### config.mk
export PLATFORM = asap7
export DESIGN_NAME = sparse_vec_pack
export DESIGN_NICKNAME = d
export VERILOG_FILES = /design/src/rtl/sparse_vec_pack_pkg.sv /design/src/rtl/sparse_vec_pack_lane_prio_enc.sv /design/src/rtl/sparse_vec_pack.sv
export SDC_FILE = /design/constraint.sdc
export NUM_CORES = 1
export LEC_CHECK = 0
export ABC_AREA = 1
export BUFFER_PORTS_ARGS = -buffer_cell BUFx4_ASAP7_75t_R
export CORE_ASPECT_RATIO = 1.4
export CORE_MARGIN = 0.75
export CORE_UTILIZATION = 58
export CORNER = BC
export DETAILED_ROUTE_END_ITERATION = 12
export PLACE_DENSITY = 0.82
export SETUP_SLACK_MARGIN = 10.0
export SKIP_LAST_GASP = 1
export SYNTH_ARGS = -nofsm -noshare
export SYNTH_HDL_FRONTEND = slang
export SYNTH_HIERARCHICAL = 1
export SYNTH_MINIMUM_KEEP_SIZE = 0
export SYNTH_SLANG_ARGS = --single-unit
### constraint.sdc
# times in ps, capacitances in fF
create_clock -name i_clk -period 329 [get_ports i_clk]
set_clock_uncertainty 15 [all_clocks]
set_input_delay 49.35 -clock i_clk [delete_from_list [all_inputs] [get_ports i_clk]]
set_output_delay 49.35 -clock i_clk [all_outputs]
set_load 5 [all_outputs]
### src/rtl/sparse_vec_pack_pkg.sv
// Shared sizing for the sparse-vector datapath: per-set dimensions, sparse-entry
// field widths and the packer FSM state type.
package sparse_vec_pack_pkg;

    localparam int unsigned L1_VEC_SIZE_BYTES   = 126;
    localparam int unsigned L2_VEC_SIZE_BYTES   = 193;
    localparam int unsigned L3_VEC_SIZE_BYTES   = 278;
    localparam int unsigned TEST_VEC_SIZE_BYTES = 8;

    localparam int unsigned L1_VEC_WEIGHT   = 79;
    localparam int unsigned L2_VEC_WEIGHT   = 120;
    localparam int unsigned L3_VEC_WEIGHT   = 150;
    localparam int unsigned TEST_VEC_WEIGHT = 3;

    localparam int unsigned N_GF_DEFAULT = 8;

    typedef enum logic [2:0] {
        StIdle,
        StFetch,
        StWait,
        StScan,
        StPad,
        StDone
    } state_e;

    // Keeps single-entry dimensions from collapsing to zero-width buses.
    function automatic int unsigned clog2_min1(input int unsigned n);
        return (n > 1) ? $clog2(n) : 1;
    endfunction

    function automatic int unsigned sp_pos_width(input int unsigned vec_size_bytes);
        return clog2_min1(vec_size_bytes);
    endfunction

    function automatic int unsigned sp_entry_width(input int unsigned vec_size_bytes);
        return sp_pos_width(vec_size_bytes) + 8;
    endfunction

    // One extra bit so the slot count can reach VEC_WEIGHT itself.
    function automatic int unsigned sp_addr_width(input int unsigned vec_weight);
        return $clog2(vec_weight) + 1;
    endfunction

endpackage

### src/rtl/sparse_vec_pack_lane_prio_enc.sv
// Lowest-set-lane priority encoder over a byte-lane mask (combinational).
module lane_prio_enc
    import sparse_vec_pack_pkg::*;
#(
    parameter int unsigned N_GF = 8
) (
    input  logic [N_GF-1:0]             mask_i,
    output logic [clog2_min1(N_GF)-1:0] idx_o,
    output logic                        valid_o
);

    localparam int unsigned IW = clog2_min1(N_GF);

    // Descending walk so the lowest set lane is the last one to win.
    always_comb begin
        idx_o   = '0;
        valid_o = 1'b0;
        for (int k = N_GF - 1; k >= 0; k--) begin
            if (mask_i[k]) begin
                idx_o   = IW'(k);
                valid_o = 1'b1;
            end
        end
    end

endmodule

### src/rtl/sparse_vec_pack.sv
// Scans a dense GF(256) vector word by word and writes its nonzero bytes as
// {position, value} entries into a fixed-weight sparse table, zero-padding the tail.
module sparse_vec_pack
    import sparse_vec_pack_pkg::*;
#(
    parameter string       PARAMETER_SET  = "L3",
    parameter int unsigned VEC_SIZE_BYTES =
        (PARAMETER_SET == "L1") ? L1_VEC_SIZE_BYTES :
        (PARAMETER_SET == "L2") ? L2_VEC_SIZE_BYTES :
        (PARAMETER_SET == "L3") ? L3_VEC_SIZE_BYTES : TEST_VEC_SIZE_BYTES,
    parameter int unsigned VEC_WEIGHT     =
        (PARAMETER_SET == "L1") ? L1_VEC_WEIGHT :
        (PARAMETER_SET == "L2") ? L2_VEC_WEIGHT :
        (PARAMETER_SET == "L3") ? L3_VEC_WEIGHT : TEST_VEC_WEIGHT,
    parameter int unsigned N_GF           = N_GF_DEFAULT,
    parameter int unsigned NWORDS         = (VEC_SIZE_BYTES + N_GF - 1) / N_GF
) (
    input  logic                                      i_clk,
    input  logic                                      i_rst,
    input  logic                                      i_start,
    output logic                                      o_dense_rd,
    output logic [clog2_min1(NWORDS)-1:0]             o_dense_addr,
    input  logic [N_GF*8-1:0]                         i_dense,
    output logic                                      o_sp_wen,
    output logic [sp_addr_width(VEC_WEIGHT)-1:0]      o_sp_addr,
    output logic [sp_entry_width(VEC_SIZE_BYTES)-1:0] o_sp_data,
    output logic [sp_addr_width(VEC_WEIGHT)-1:0]      o_weight,
    output logic                                      o_overflow,
    output logic                                      o_done
);

    localparam int unsigned PROC_SIZE = N_GF * 8;
    localparam int unsigned AW        = clog2_min1(NWORDS);
    localparam int unsigned WW        = sp_addr_width(VEC_WEIGHT);
    localparam int unsigned PW        = sp_pos_width(VEC_SIZE_BYTES);
    localparam int unsigned IW        = clog2_min1(N_GF);

    state_e                 state_q, state_d;
    logic [AW-1:0]          word_cnt_q, word_cnt_d;
    logic [PROC_SIZE-1:0]   word_q, word_d;
    logic [N_GF-1:0]        mask_q, mask_d;
    logic [WW-1:0]          weight_q, weight_d;
    logic [WW-1:0]          pad_q, pad_d;
    logic                   ovf_q, ovf_d;

    logic [31:0]            base_pos;
    logic [N_GF-1:0]        mask_in;
    logic [IW-1:0]          lane_idx;
    logic                   lane_valid;
    logic [N_GF-1:0]        lane_oh;
    logic [N_GF-1:0]        mask_clr;
    logic [7:0]             lane_byte;
    logic [PW-1:0]          lane_pos;

    lane_prio_enc #(
        .N_GF (N_GF)
    ) u_lane_prio_enc (
        .mask_i  (mask_q),
        .idx_o   (lane_idx),
        .valid_o (lane_valid)
    );

    assign base_pos = 32'(word_cnt_q) * N_GF;

    // Lanes past the end of the vector in the final word never enter the mask.
    always_comb begin
        mask_in = '0;
        for (int k = 0; k < N_GF; k++) begin
            if ((i_dense[PROC_SIZE-1-8*k -: 8] != 8'h00) &&
                (base_pos + 32'(k) < VEC_SIZE_BYTES)) begin
                mask_in[k] = 1'b1;
            end
        end
    end

    always_comb begin
        lane_byte = '0;
        lane_oh   = '0;
        for (int k = 0; k < N_GF; k++) begin
            if (lane_idx == IW'(k)) begin
                lane_byte  = word_q[PROC_SIZE-1-8*k -: 8];
                lane_oh[k] = 1'b1;
            end
        end
    end

    assign mask_clr = mask_q & ~lane_oh;
    assign lane_pos = PW'(base_pos + 32'(lane_idx));

    always_comb begin
        state_d      = state_q;
        word_cnt_d   = word_cnt_q;
        word_d       = word_q;
        mask_d       = mask_q;
        weight_d     = weight_q;
        pad_d        = pad_q;
        ovf_d        = ovf_q;
        o_dense_rd   = 1'b0;
        o_dense_addr = '0;
        o_sp_wen     = 1'b0;
        o_sp_addr    = '0;
        o_sp_data    = '0;
        o_done       = 1'b0;

        case (state_q)
            StIdle: begin
                if (i_start) begin
                    state_d    = StFetch;
                    weight_d   = '0;
                    ovf_d      = 1'b0;
                    word_cnt_d = '0;
                end
            end
            StFetch: begin
                o_dense_rd   = 1'b1;
                o_dense_addr = word_cnt_q;
                state_d      = StWait;
            end
            StWait: begin
                word_d  = i_dense;
                mask_d  = mask_in;
                state_d = StScan;
            end
            StScan: begin
                if (lane_valid) begin
                    mask_d = mask_clr;
                    if (weight_q == WW'(VEC_WEIGHT)) begin
                        ovf_d = 1'b1;
                    end else begin
                        o_sp_wen  = 1'b1;
                        o_sp_addr = weight_q;
                        o_sp_data = {lane_pos, lane_byte};
                        weight_d  = weight_q + WW'(1);
                    end
                end
                // Leave on the cycle that consumes the last lane, not one later.
                if (!lane_valid || (mask_clr == '0)) begin
                    if (word_cnt_q < AW'(NWORDS - 1)) begin
                        word_cnt_d = word_cnt_q + AW'(1);
                        state_d    = StFetch;
                    end else begin
                        pad_d   = weight_d;
                        state_d = StPad;
                    end
                end
            end
            StPad: begin
                if (pad_q < WW'(VEC_WEIGHT)) begin
                    o_sp_wen  = 1'b1;
                    o_sp_addr = pad_q;
                    pad_d     = pad_q + WW'(1);
                    if (pad_q == WW'(VEC_WEIGHT - 1)) begin
                        state_d = StDone;
                    end
                end else begin
                    state_d = StDone;
                end
            end
            StDone: begin
                o_done  = 1'b1;
                state_d = StIdle;
            end
            default: state_d = StIdle;
        endcase
    end

    always_ff @(posedge i_clk or posedge i_rst) begin
        if (i_rst) begin
            state_q    <= StIdle;
            word_cnt_q <= '0;
            word_q     <= '0;
            mask_q     <= '0;
            weight_q   <= '0;
            pad_q      <= '0;
            ovf_q      <= 1'b0;
        end else begin
            state_q    <= state_d;
            word_cnt_q <= word_cnt_d;
            word_q     <= word_d;
            mask_q     <= mask_d;
            weight_q   <= weight_d;
            pad_q      <= pad_d;
            ovf_q      <= ovf_d;
        end
    end

    assign o_weight   = weight_q;
    assign o_overflow = ovf_q;

endmodule

# Word-level counts from Yosys, hierarchy flattened
# Index checks and enable logic that the tools add are counted.
[op_classes]
n_addsub = 11
order_cmp = 10
n_eq_ne = 22
mux = 78
bitwise = 2
n_reduce_logical = 30
[op_table]
columns = ["operator", "count"]
rows = [
  ["two-way mux 9 bit", 9],
  ["two-way mux 8 bit", 9],
  ["less-than comparator 10 x 9 -> 1 bit, second input constant", 7],
  ["nonzero test 8 bit", 8],
  ["one-hot mux 9 bit (2 select lines)", 3],
  ["two-way mux 17 bit", 3],
  ["adder 9 x 3 -> 10 bit, second input constant", 4],
  ["two-way mux 3 bit", 13],
  ["two-way mux 1 bit", 32],
  ["two-way mux 6 bit", 4],
  ["adder 9 x 2 -> 10 bit, second input constant", 2],
  ["adder 9 x 1 -> 9 bit, second input constant", 2],
  ["== test 3 bit, second input constant", 6],
  ["== test 9 x 8 -> 1 bit, second input constant", 2],
  ["one-hot mux 8 bit (2 select lines)", 1],
  ["one-hot mux 3 bit (5 select lines)", 1],
  ["!= test 2 bit, second input constant", 7],
  ["== test 3 x 2 -> 1 bit, second input constant", 4],
  ["one-hot mux 6 bit (2 select lines)", 1],
  ["AND reduction 4 bit", 3],
  ["adder 9 x 1 -> 10 bit, second input constant", 1],
  ["adder 9 x 3 -> 9 bit", 1],
  ["less-than comparator 9 x 8 -> 1 bit, second input constant", 1],
  ["less-than comparator 9 bit, second input constant", 1],
  ["other kinds (15)", 28],
]
[totals]
reg_bits = 100
inputBits = 67
out_inout_bits = 45
word_cells = 160

# Depth between registers and ports, before layout
# Gate-level depths: netlist (run 1).
[logic_depth]
ltp_word = 20
ltp_mapped = 17
depth_no_buf = 16

# By module
# The synthesis (run 1) kept the hierarchy.
[modules_own_cells]
columns = ["mod", "n_inst", "cells_per_inst", "area_each_um2", "seq_area_each_um2"]
rows = [
  ["sparse_vec_pack", 1, 723, 94.056, 37.908],
  ["lane_prio_enc", 1, 22, 1.779, 0.000],
]

# Worst setup path before layout (run 1)
# No wires, ideal clock.
[synth_timing]
path_kind = "flip-flop to flip-flop"
start = "reg mask_q[2]"
end = "reg pad_q[1]"
setup_time_ps = 15.1
arrival_time_ps = 285.6
required_time_ps = 298.9
slack_ps = 13.3
stages_incl_launch_ff = 15
n_path_buf = 3
period_less_slack_ps = 315.7
path_cell_list = "DFFASRHQNx1 -> INVx1 -> NOR2x2 -> AND3x1 -> OA21x2 -> BUFx3 -> AND3x1 -> BUFx3 -> NOR2x1 -> NOR2x1 -> NAND2x1 -> OAI21x1 -> BUFx4f -> NAND3x1 -> NAND2x1"
[synth_via]
elab_chain_cells = 11
word_cells_on_any_way = 33
classes_between = "eq/ne (8); mux (18); bitwise (2); reduce/logical (5)"
[synth_lines]
columns = ["element", "line", "source"]
rows = [
  ["start, declared", "sparse_vec_pack.sv:41", "logic [N_GF-1:0] mask_q, mask_d;"],
  ["start signal, assigned", "sparse_vec_pack.sv:180", "mask_q <= mask_d;"],
  ["two-way mux 3 bit * (3 in series)", "sparse_vec_pack_lane_prio_enc.sv:19", "if (mask_i[k]) begin"],
  ["named net lane_idx[2]", "sparse_vec_pack.sv:48", "logic [IW-1:0] lane_idx;"],
  ["== test 3 x 1 -> 1 bit, or another cell as far along", "sparse_vec_pack.sv:80", "if (lane_idx == IW'(k)) begin"],
  ["two-way mux 1 bit", "sparse_vec_pack.sv:80", ""],
  ["inverter 8 bit *", "sparse_vec_pack.sv:87", "assign mask_clr = mask_q & ~lane_oh;"],
  ["AND 8 bit *", "sparse_vec_pack.sv:87", ""],
  ["logical NOT 8 bit *", "sparse_vec_pack.sv:137", "if (!lane_valid || (mask_clr == '0)) begin"],
  ["logical OR 1 bit *", "sparse_vec_pack.sv:137", ""],
  ["!= test 2 bit (no line) *", "-", ""],
  ["AND reduction 4 bit (no line) *", "-", ""],
  ["end signal, assigned", "sparse_vec_pack.sv:182", "pad_q <= pad_d;"],
  ["end, declared", "sparse_vec_pack.sv:43", "logic [WW-1:0] pad_q, pad_d;"],
]
# The timed path passes the listed nets; every way through them passes the cells marked *. The select of a mux whose other input is x is not followed.
# A chain may end at the register's enable or synchronous reset.

# Worst setup path in the final report (run 1)
[layout_timing]
start = "reg mask_q[1]"
end = "out o_sp_data[1]"
[layout_via]
elab_chain_cells = 14
word_cells_on_any_way = 23
classes_between = "eq/ne (7); mux (15); reduce/logical (1)"
[layout_lines]
columns = ["element", "line", "source"]
rows = [
  ["two-way mux 3 bit * (2 in series)", "sparse_vec_pack_lane_prio_enc.sv:19", ""],
  ["named net lane_idx[1]", "sparse_vec_pack.sv:48", ""],
  ["logical NOT 3 bit", "sparse_vec_pack.sv:80", ""],
  ["two-way mux 8 bit (7 in series)", "sparse_vec_pack.sv:80", ""],
  ["two-way mux 8 bit *", "sparse_vec_pack.sv:80", ""],
  ["two-way mux 17 bit *", "sparse_vec_pack.sv:127", "if (weight_q == WW'(VEC_WEIGHT)) begin"],
  ["two-way mux 17 bit *", "sparse_vec_pack.sv:125", "if (lane_valid) begin"],
  ["two-way mux 17 bit *", "sparse_vec_pack.sv:105", "case (state_q)"],
  ["end, declared", "sparse_vec_pack.sv:26", "output logic [sp_entry_width(VEC_SIZE_BYTES)-1:0] o_sp_data,"],
]
# The timed path passes the listed nets; every way through them passes the cells marked *.

==> flow_summary.yaml, run 1 <==
global_route:
  grt_usage: 0.139
  grt_pass1_wl_um: 3630
  grt_pass1_vias: 7265
  grt_start_max_net_pins: 51
  grt_overflow: 0
floorplanning:
  rows: 56
  start_util: 0.584
  die_y_um: 16.7
  die_w_um: 12.4
  die-area_sq_um: 207
  core_sq_um: 164
  io_pins: 112
routing:
  drt-m2-wl_um: 681
  via_count: 7814
  drc_errors: 0
  drt_pre_antenna_iters: 4
  routed.top_layer: "M5"
  wl_m3_um: 1340
  drt_wl_total_um: 2360
  first_iter_violations: 188
  wl_per_cell_um: 2.09
  wl_m4_um: 254
  drtAntennaViolNets: 0
  vias_per_cell: 6.92
worst_hold_path:
  hold_depth: 3
  min_to: "o_overflow"
  worst_hold_path_type: "input pin to flip-flop"
  min-delay-start: "i_start"
synth:
  syn_area_per_cell_sq_um: 0.129
  synth_flop_cell: "DFFASRHQNx1"
  synth_most_common_cell: "DFFASRHQNx1"
  ys_types: 38
  synth_top_area_share: 0.396
  yosys-top-cells-count: "100 x DFFASRHQNx1, 97 x INVx1, 95 x AO21x1"
  synth_top_area_cell: "DFFASRHQNx1"
  postSynthRegisterBits: 100
  synth_cells: 745
  seq_area_frac_synth: 0.396
  yosys-top-cells-area: "DFFASRHQNx1 40%, AO21x1 8.7%, NAND2x1 8.0%"
  synth_area_sq_um: 95.8
  yosys_warnings: 33
  synthArstFlopShare: 1.00
worst_setup_path:
  path_max_fanout: 8
  r2r_cells: 17
  reg2reg_from: "mask_q[1]"
  startpoint: "mask_q[1]"
  crit_type: "flip-flop to output pin"
  r2r-end: "pad_q[8]"
  critPathCaptureType: "output pin"
  cp_data_required_time_ps: 265
  r2r_slack_ps: -0.2
  cp-start-kind: "flip-flop"
  crit_arrival_ps: 298
timing:
  rsz0062_at_grt: "yes"
  max_freq_mhz: 2760
  whs_ps: 4.59
  relSlewSlack: 0.565
  fin_ws_ps: -33.7
  worstMarginPinSlew_ps: 139
  finalCritPeriodShare: 1.10
  drv_slew: 0
  finalHoldViolations: 0
  tns_ps: -257
  fin_crit_ps: 363
  setup_viol: 9
power:
  leakage_nw: 69.5
  ir_drop_v: 0.0163
  pwr_density_cell_nw_per_um2: 26200
placement:
  hpwl_um: 1750
  place_inst: 1053
  place_congestion: 0.609
  place_area_sq_um: 114
  post-place-ws_ps: 7.51
  io_buffers: 111
layout:
  fin_area_sq_um: 124
  nNetsFinal: 1079
  antennaDiodeCount: 0
  drive_gt1_frac: 0.313
  syn2layout_area_growth_pct: 29.1
  stdcell_count: 1129
run_status:
  violations: "negative setup slack"
  status: "complete, but fails checks"
clock_tree:
  cts_buffers: 9
  h-tree-depth: 3
  insertion_delay_ps: 53
  clockRootBuffer: "BUFx4"
  cts_buffer_depth: 2
  clk_pin_slew_worst_paths_ps: 23
  cts_tree: "built"
  cts_sinks: 100
job:
  maxCapViolations: 0
-- per-stage QoR --
step,total power [mW],util
after floorplan,2.28,-
final,3.24,0.754
after global routing,3.33,0.754
after global placement,2.65,0.693
after CTS,3.16,0.742
after detailed placement,2.66,0.693
-- cell type report --
cell class | instances | area (sq um)
multi-input combinational | 499 | 50.8
clock inverter | 6 | 1.06
tap | 112 | 3.27
timing repair buffer | 195 | 20.0
inverter | 107 | 5.18
fill | 847 | 40.4
sequential | 100 | 37.9
tie | 100 | 4.37
clock buffer | 10 | 1.15
-- layout by cell type, fill, tap and decap left out, types with 6 or more instances in the layout --
cell,Yosys,layout
AND2x2,13,11
AND3x1,71,67
AND4x1,8,8
AO21x1,95,95
AO22x1,6,6
AO32x1,12,12
AOI21x1,25,25
BUFx2,29,24
BUFx3,3,43
BUFx4,0,103
BUFx6f,4,32
DFFASRHQNx1,100,100
INVx1,97,83
INVx2,7,19
NAND2x1,88,76
NAND2x2,4,16
NAND3x1,17,17
NOR2x1,60,59
OA211x2,8,8
OA21x2,23,23
OAI21x1,20,20
OR4x1,18,18
TIEHIx1,1,100
XOR2x2,8,8
-- layer usage --
layer,vias to the layer above,global-route usage
M7,-,0
M6,0,0
M5,0,0.0376
M4,94,0.0268
M3,559,0.323
M2,4243,0.282
M1,2918,-
-- flip-flops by register name (all words and copies together), names as in the netlist --
signal / flops
o_weight: 9
word_q: 64
pad_q: 9
o_overflow: 1
word_cnt_q: 6
state_q: 3
mask_q: 8
-- worst max-delay path by stage --
stage	end	slack, ps	cells after the start
finish	o_sp_data[1]	-34	12
detailed placement	pad_q[8]	8	15
CTS	o_sp_data[2]	-27	12
global route	o_sp_data[1]	-42	12
floorplan	pad_q[1]	13	14
global placement	o_sp_data[0]	10	12
-- repair_timing --
| item | CTS | global route |
|---|---|---|
| pin swaps | 27 | 25 |
| endpoints found under the hold margin | 24 | 0 |
| resized for setup | 56 | 34 |
| hold buffers | 24 | 0 |
| gates cloned | 1 | 1 |
| setup buffers | 26 | 9 |
| setup endpoints to repair | 22 | 42 |
-- logic make-up after synthesis --
logic type / share of synthesized area
AO/OA/AOI/OAI: 0.212
XOR/XNOR: 0.0134
buffers and inverters: 0.0864
flip-flops: 0.396
other: 0.000456
AND/OR/NAND/NOR: 0.292
-- critical path: stages (launching register included) --
cell         delay, ps
DFFASRHQNx1         52
INVx1               14
INVx2               10
BUFx3               15
NAND2x2              6
AOI21x1             20
NOR2x1              22
BUFx3               19
AND2x6              23
NAND2x2             10
AND4x1              24
AOI21x1             10
BUFx6f              15
-- report_power, final --
| part | switching [mW] | total (mW) | internal [mW] |
|---|---|---|---|
| clock network | 0.176 | 0.279 | 0.102 |
| registers | 0.135 | 0.862 | 0.727 |
| logic | 1.11 | 2.10 | 0.996 |
No activity file was read; power rests on OpenSTA's default activity.
==> inputs of run 2 (changes only) <==
CORE_MARGIN = default   (was 0.75)
==> flow_summary.yaml, run 2 (synthesis gave the netlist of run 1 again) <==
power:
  clkPwrFrac: 0.089
  p_sw_frac: 0.443
  leakage_nw: 68.1
  seq_power_share: 0.266
  combPwrFrac: 0.645
  pwr_density_cell_nw_per_um2: 26100
  ir_drop_v: 0.0161
  p_sw_mw: 1.42
  p_int_mw: 1.79
placement:
  io_buffers: 111
  hpwl_um: 1710
  place_congestion: 0.597
worst_setup_path:
  r2r_cells: 17
  critPathCaptureType: "output pin"
  crit_arrival_ps: 297
  r2r-end: "pad_q[7]"
  reg2reg_from: "mask_q[5]"
  path_max_fanout: 5
  crit_type: "flip-flop to output pin"
  r2r_slack_ps: 7
  cp-start-kind: "flip-flop"
  cp_data_required_time_ps: 265
timing:
  max_freq_mhz: 2760
  setup_viol: 8
  worstMarginPinSlew_ps: 129
  fin_crit_ps: 362
  relSlewSlack: 0.596
  rsz0062_at_grt: "yes"
  drv_slew: 0
  finalCritPeriodShare: 1.10
  tns_ps: -225
  whs_ps: 1.31
  fin_ws_ps: -32.7
  finalHoldViolations: 0
clock_tree:
  cts_sinks: 100
  cts_buffers: 9
  h-tree-depth: 3
  clk_pin_slew_worst_paths_ps: 24
  cts_buffer_depth: 2
  insertion_delay_ps: 51
  clockRootBuffer: "BUFx4"
  cts_tree: "built"
global_route:
  grt_pass1_wl_um: 3600
  grt_usage: 0.126
  grt_overflow: 0
  grt_pass1_vias: 7326
  grt_start_max_net_pins: 51
routing:
  drt-m2-wl_um: 707
  drtAntennaViolNets: 0
  drt_pre_antenna_iters: 3
  wl_per_cell_um: 2.10
  vias_per_cell: 6.96
  first_iter_violations: 167
  wl_m4_um: 227
  drt_wl_total_um: 2360
  wl_m3_um: 1340
  drc_errors: 0
  via_count: 7805
floorplanning:
  rows: 56
  die_w_um: 12.9
  die-area_sq_um: 221
  die_y_um: 17.2
  core_sq_um: 163
  io_pins: 112
  start_util: 0.587
worst_hold_path:
  min-delay-start: "i_dense[1]"
  hold_depth: 2
  min_to: "word_q[1]"
  worst_hold_path_type: "input pin to flip-flop"
job:
  maxCapViolations: 0
layout:
  nNetsFinal: 1071
  syn2layout_area_growth_pct: 28.3
  antennaDiodeCount: 0
  fillers: 847
  largest_register_ffs: 64
  top_register: "word_q"
  final_cell_mix: "101 x BUFx4, 100 x DFFASRHQNx1, 100 x TIEHIx1, 95 x AO21x1"
  mostFrequentLayoutCell: "BUFx4"
  drive_gt1_frac: 0.304
run_status:
  status: "complete, but fails checks"
  violations: "negative setup slack"
[run 2: cell count changes in the layout (fill, tap and decap cells not counted), moves of 4 or more]
cell and change:
AND3x4 +4, BUFx4f +9, NAND2x2 -6, NAND2x1 +6, BUFx6f -10
[run 2: what timing repair did]
action	CTS	global route
setup endpoints to repair	27	43
setup buffers	20	11
endpoints found under the hold margin	15	6
pin swaps	15	17
hold buffers	15	6
cloned	2	2
gates resized for setup	54	33
[run 2: layout make-up]
cell class	instances	area, sq um	area share
Sequential cell	100	37.9	0.308
Clock buffer	10	1.09	0.00889
Multi-Input combinational cell	499	50.8	0.413
Inverter	107	5.21	0.0423
Clock inverter	6	1.33	0.0108
Tie cell	100	4.37	0.0356
Timing Repair Buffer	187	19.0	0.155
Tap cell	112	3.27	0.0266
[run 2: how the worst max path moves through the flow]
stage,from,end,slack (ps),cells after the start
after floorplan,mask_q[2],pad_q[1],13,14
after global placement,mask_q[1],o_sp_data[4],10,12
after detailed placement,mask_q[1],o_sp_data[4],8,12
after CTS,mask_q[6],o_sp_data[4],-25,13
after global routing,mask_q[7],o_sp_data[4],-37,13
final,mask_q[7],o_sp_data[4],-33,13
[run 2: power groups by stage]
| stage | Combinational, mW | Sequential (mW) | Clock, mW |
|---|---|---|---|
| after global placement | 1.78 | 0.863 | 0 |
| after detailed placement | 1.79 | 0.866 | 0 |
| after global routing | 2.13 | 0.864 | 0.296 |
| after CTS | 1.98 | 0.854 | 0.284 |
| after floorplan | 1.43 | 0.851 | 0 |
| final | 2.07 | 0.854 | 0.286 |
[run 2: per-layer routing]
metal  up-vias  share of wire  GRT usage
M7           -              0          0
M6           0              0          0
M5           2          0.037     0.0394
M4         100          0.096     0.0190
M3         532           0.57      0.293
M2        4269           0.30      0.257
M1        2902              -          -
[run 2: critical path, stage by stage (launching register included)]
cell and delay (ps):
DFFASRHQNx1 50, INVx2 13, AOI21x1 11, OAI21x1 11, NAND2x1 9, AOI21x1 21, BUFx3 22, INVx2 6
AND3x4 19, BUFx6f 15, NAND2x1 9, AND4x1 27, AOI21x1 11, BUFx6f 16
[run 2: per-stage QoR]
| step | instance area (sq um) | std cells | power, mW | setup slack, ps | util |
|---|---|---|---|---|---|
| after floorplan | 100 | 844 | 2.28 | 13.3 | - |
| after global placement | 113 | 1050 | 2.65 | 10.0 | 0.694 |
| after detailed placement | 113 | 1050 | 2.65 | 8.16 | 0.694 |
| after CTS | 120 | 1103 | 3.11 | -25.1 | 0.738 |
| after global routing | 123 | 1121 | 3.29 | -37.3 | 0.753 |
| final | 123 | 1121 | 3.21 | -32.7 | 0.753 |
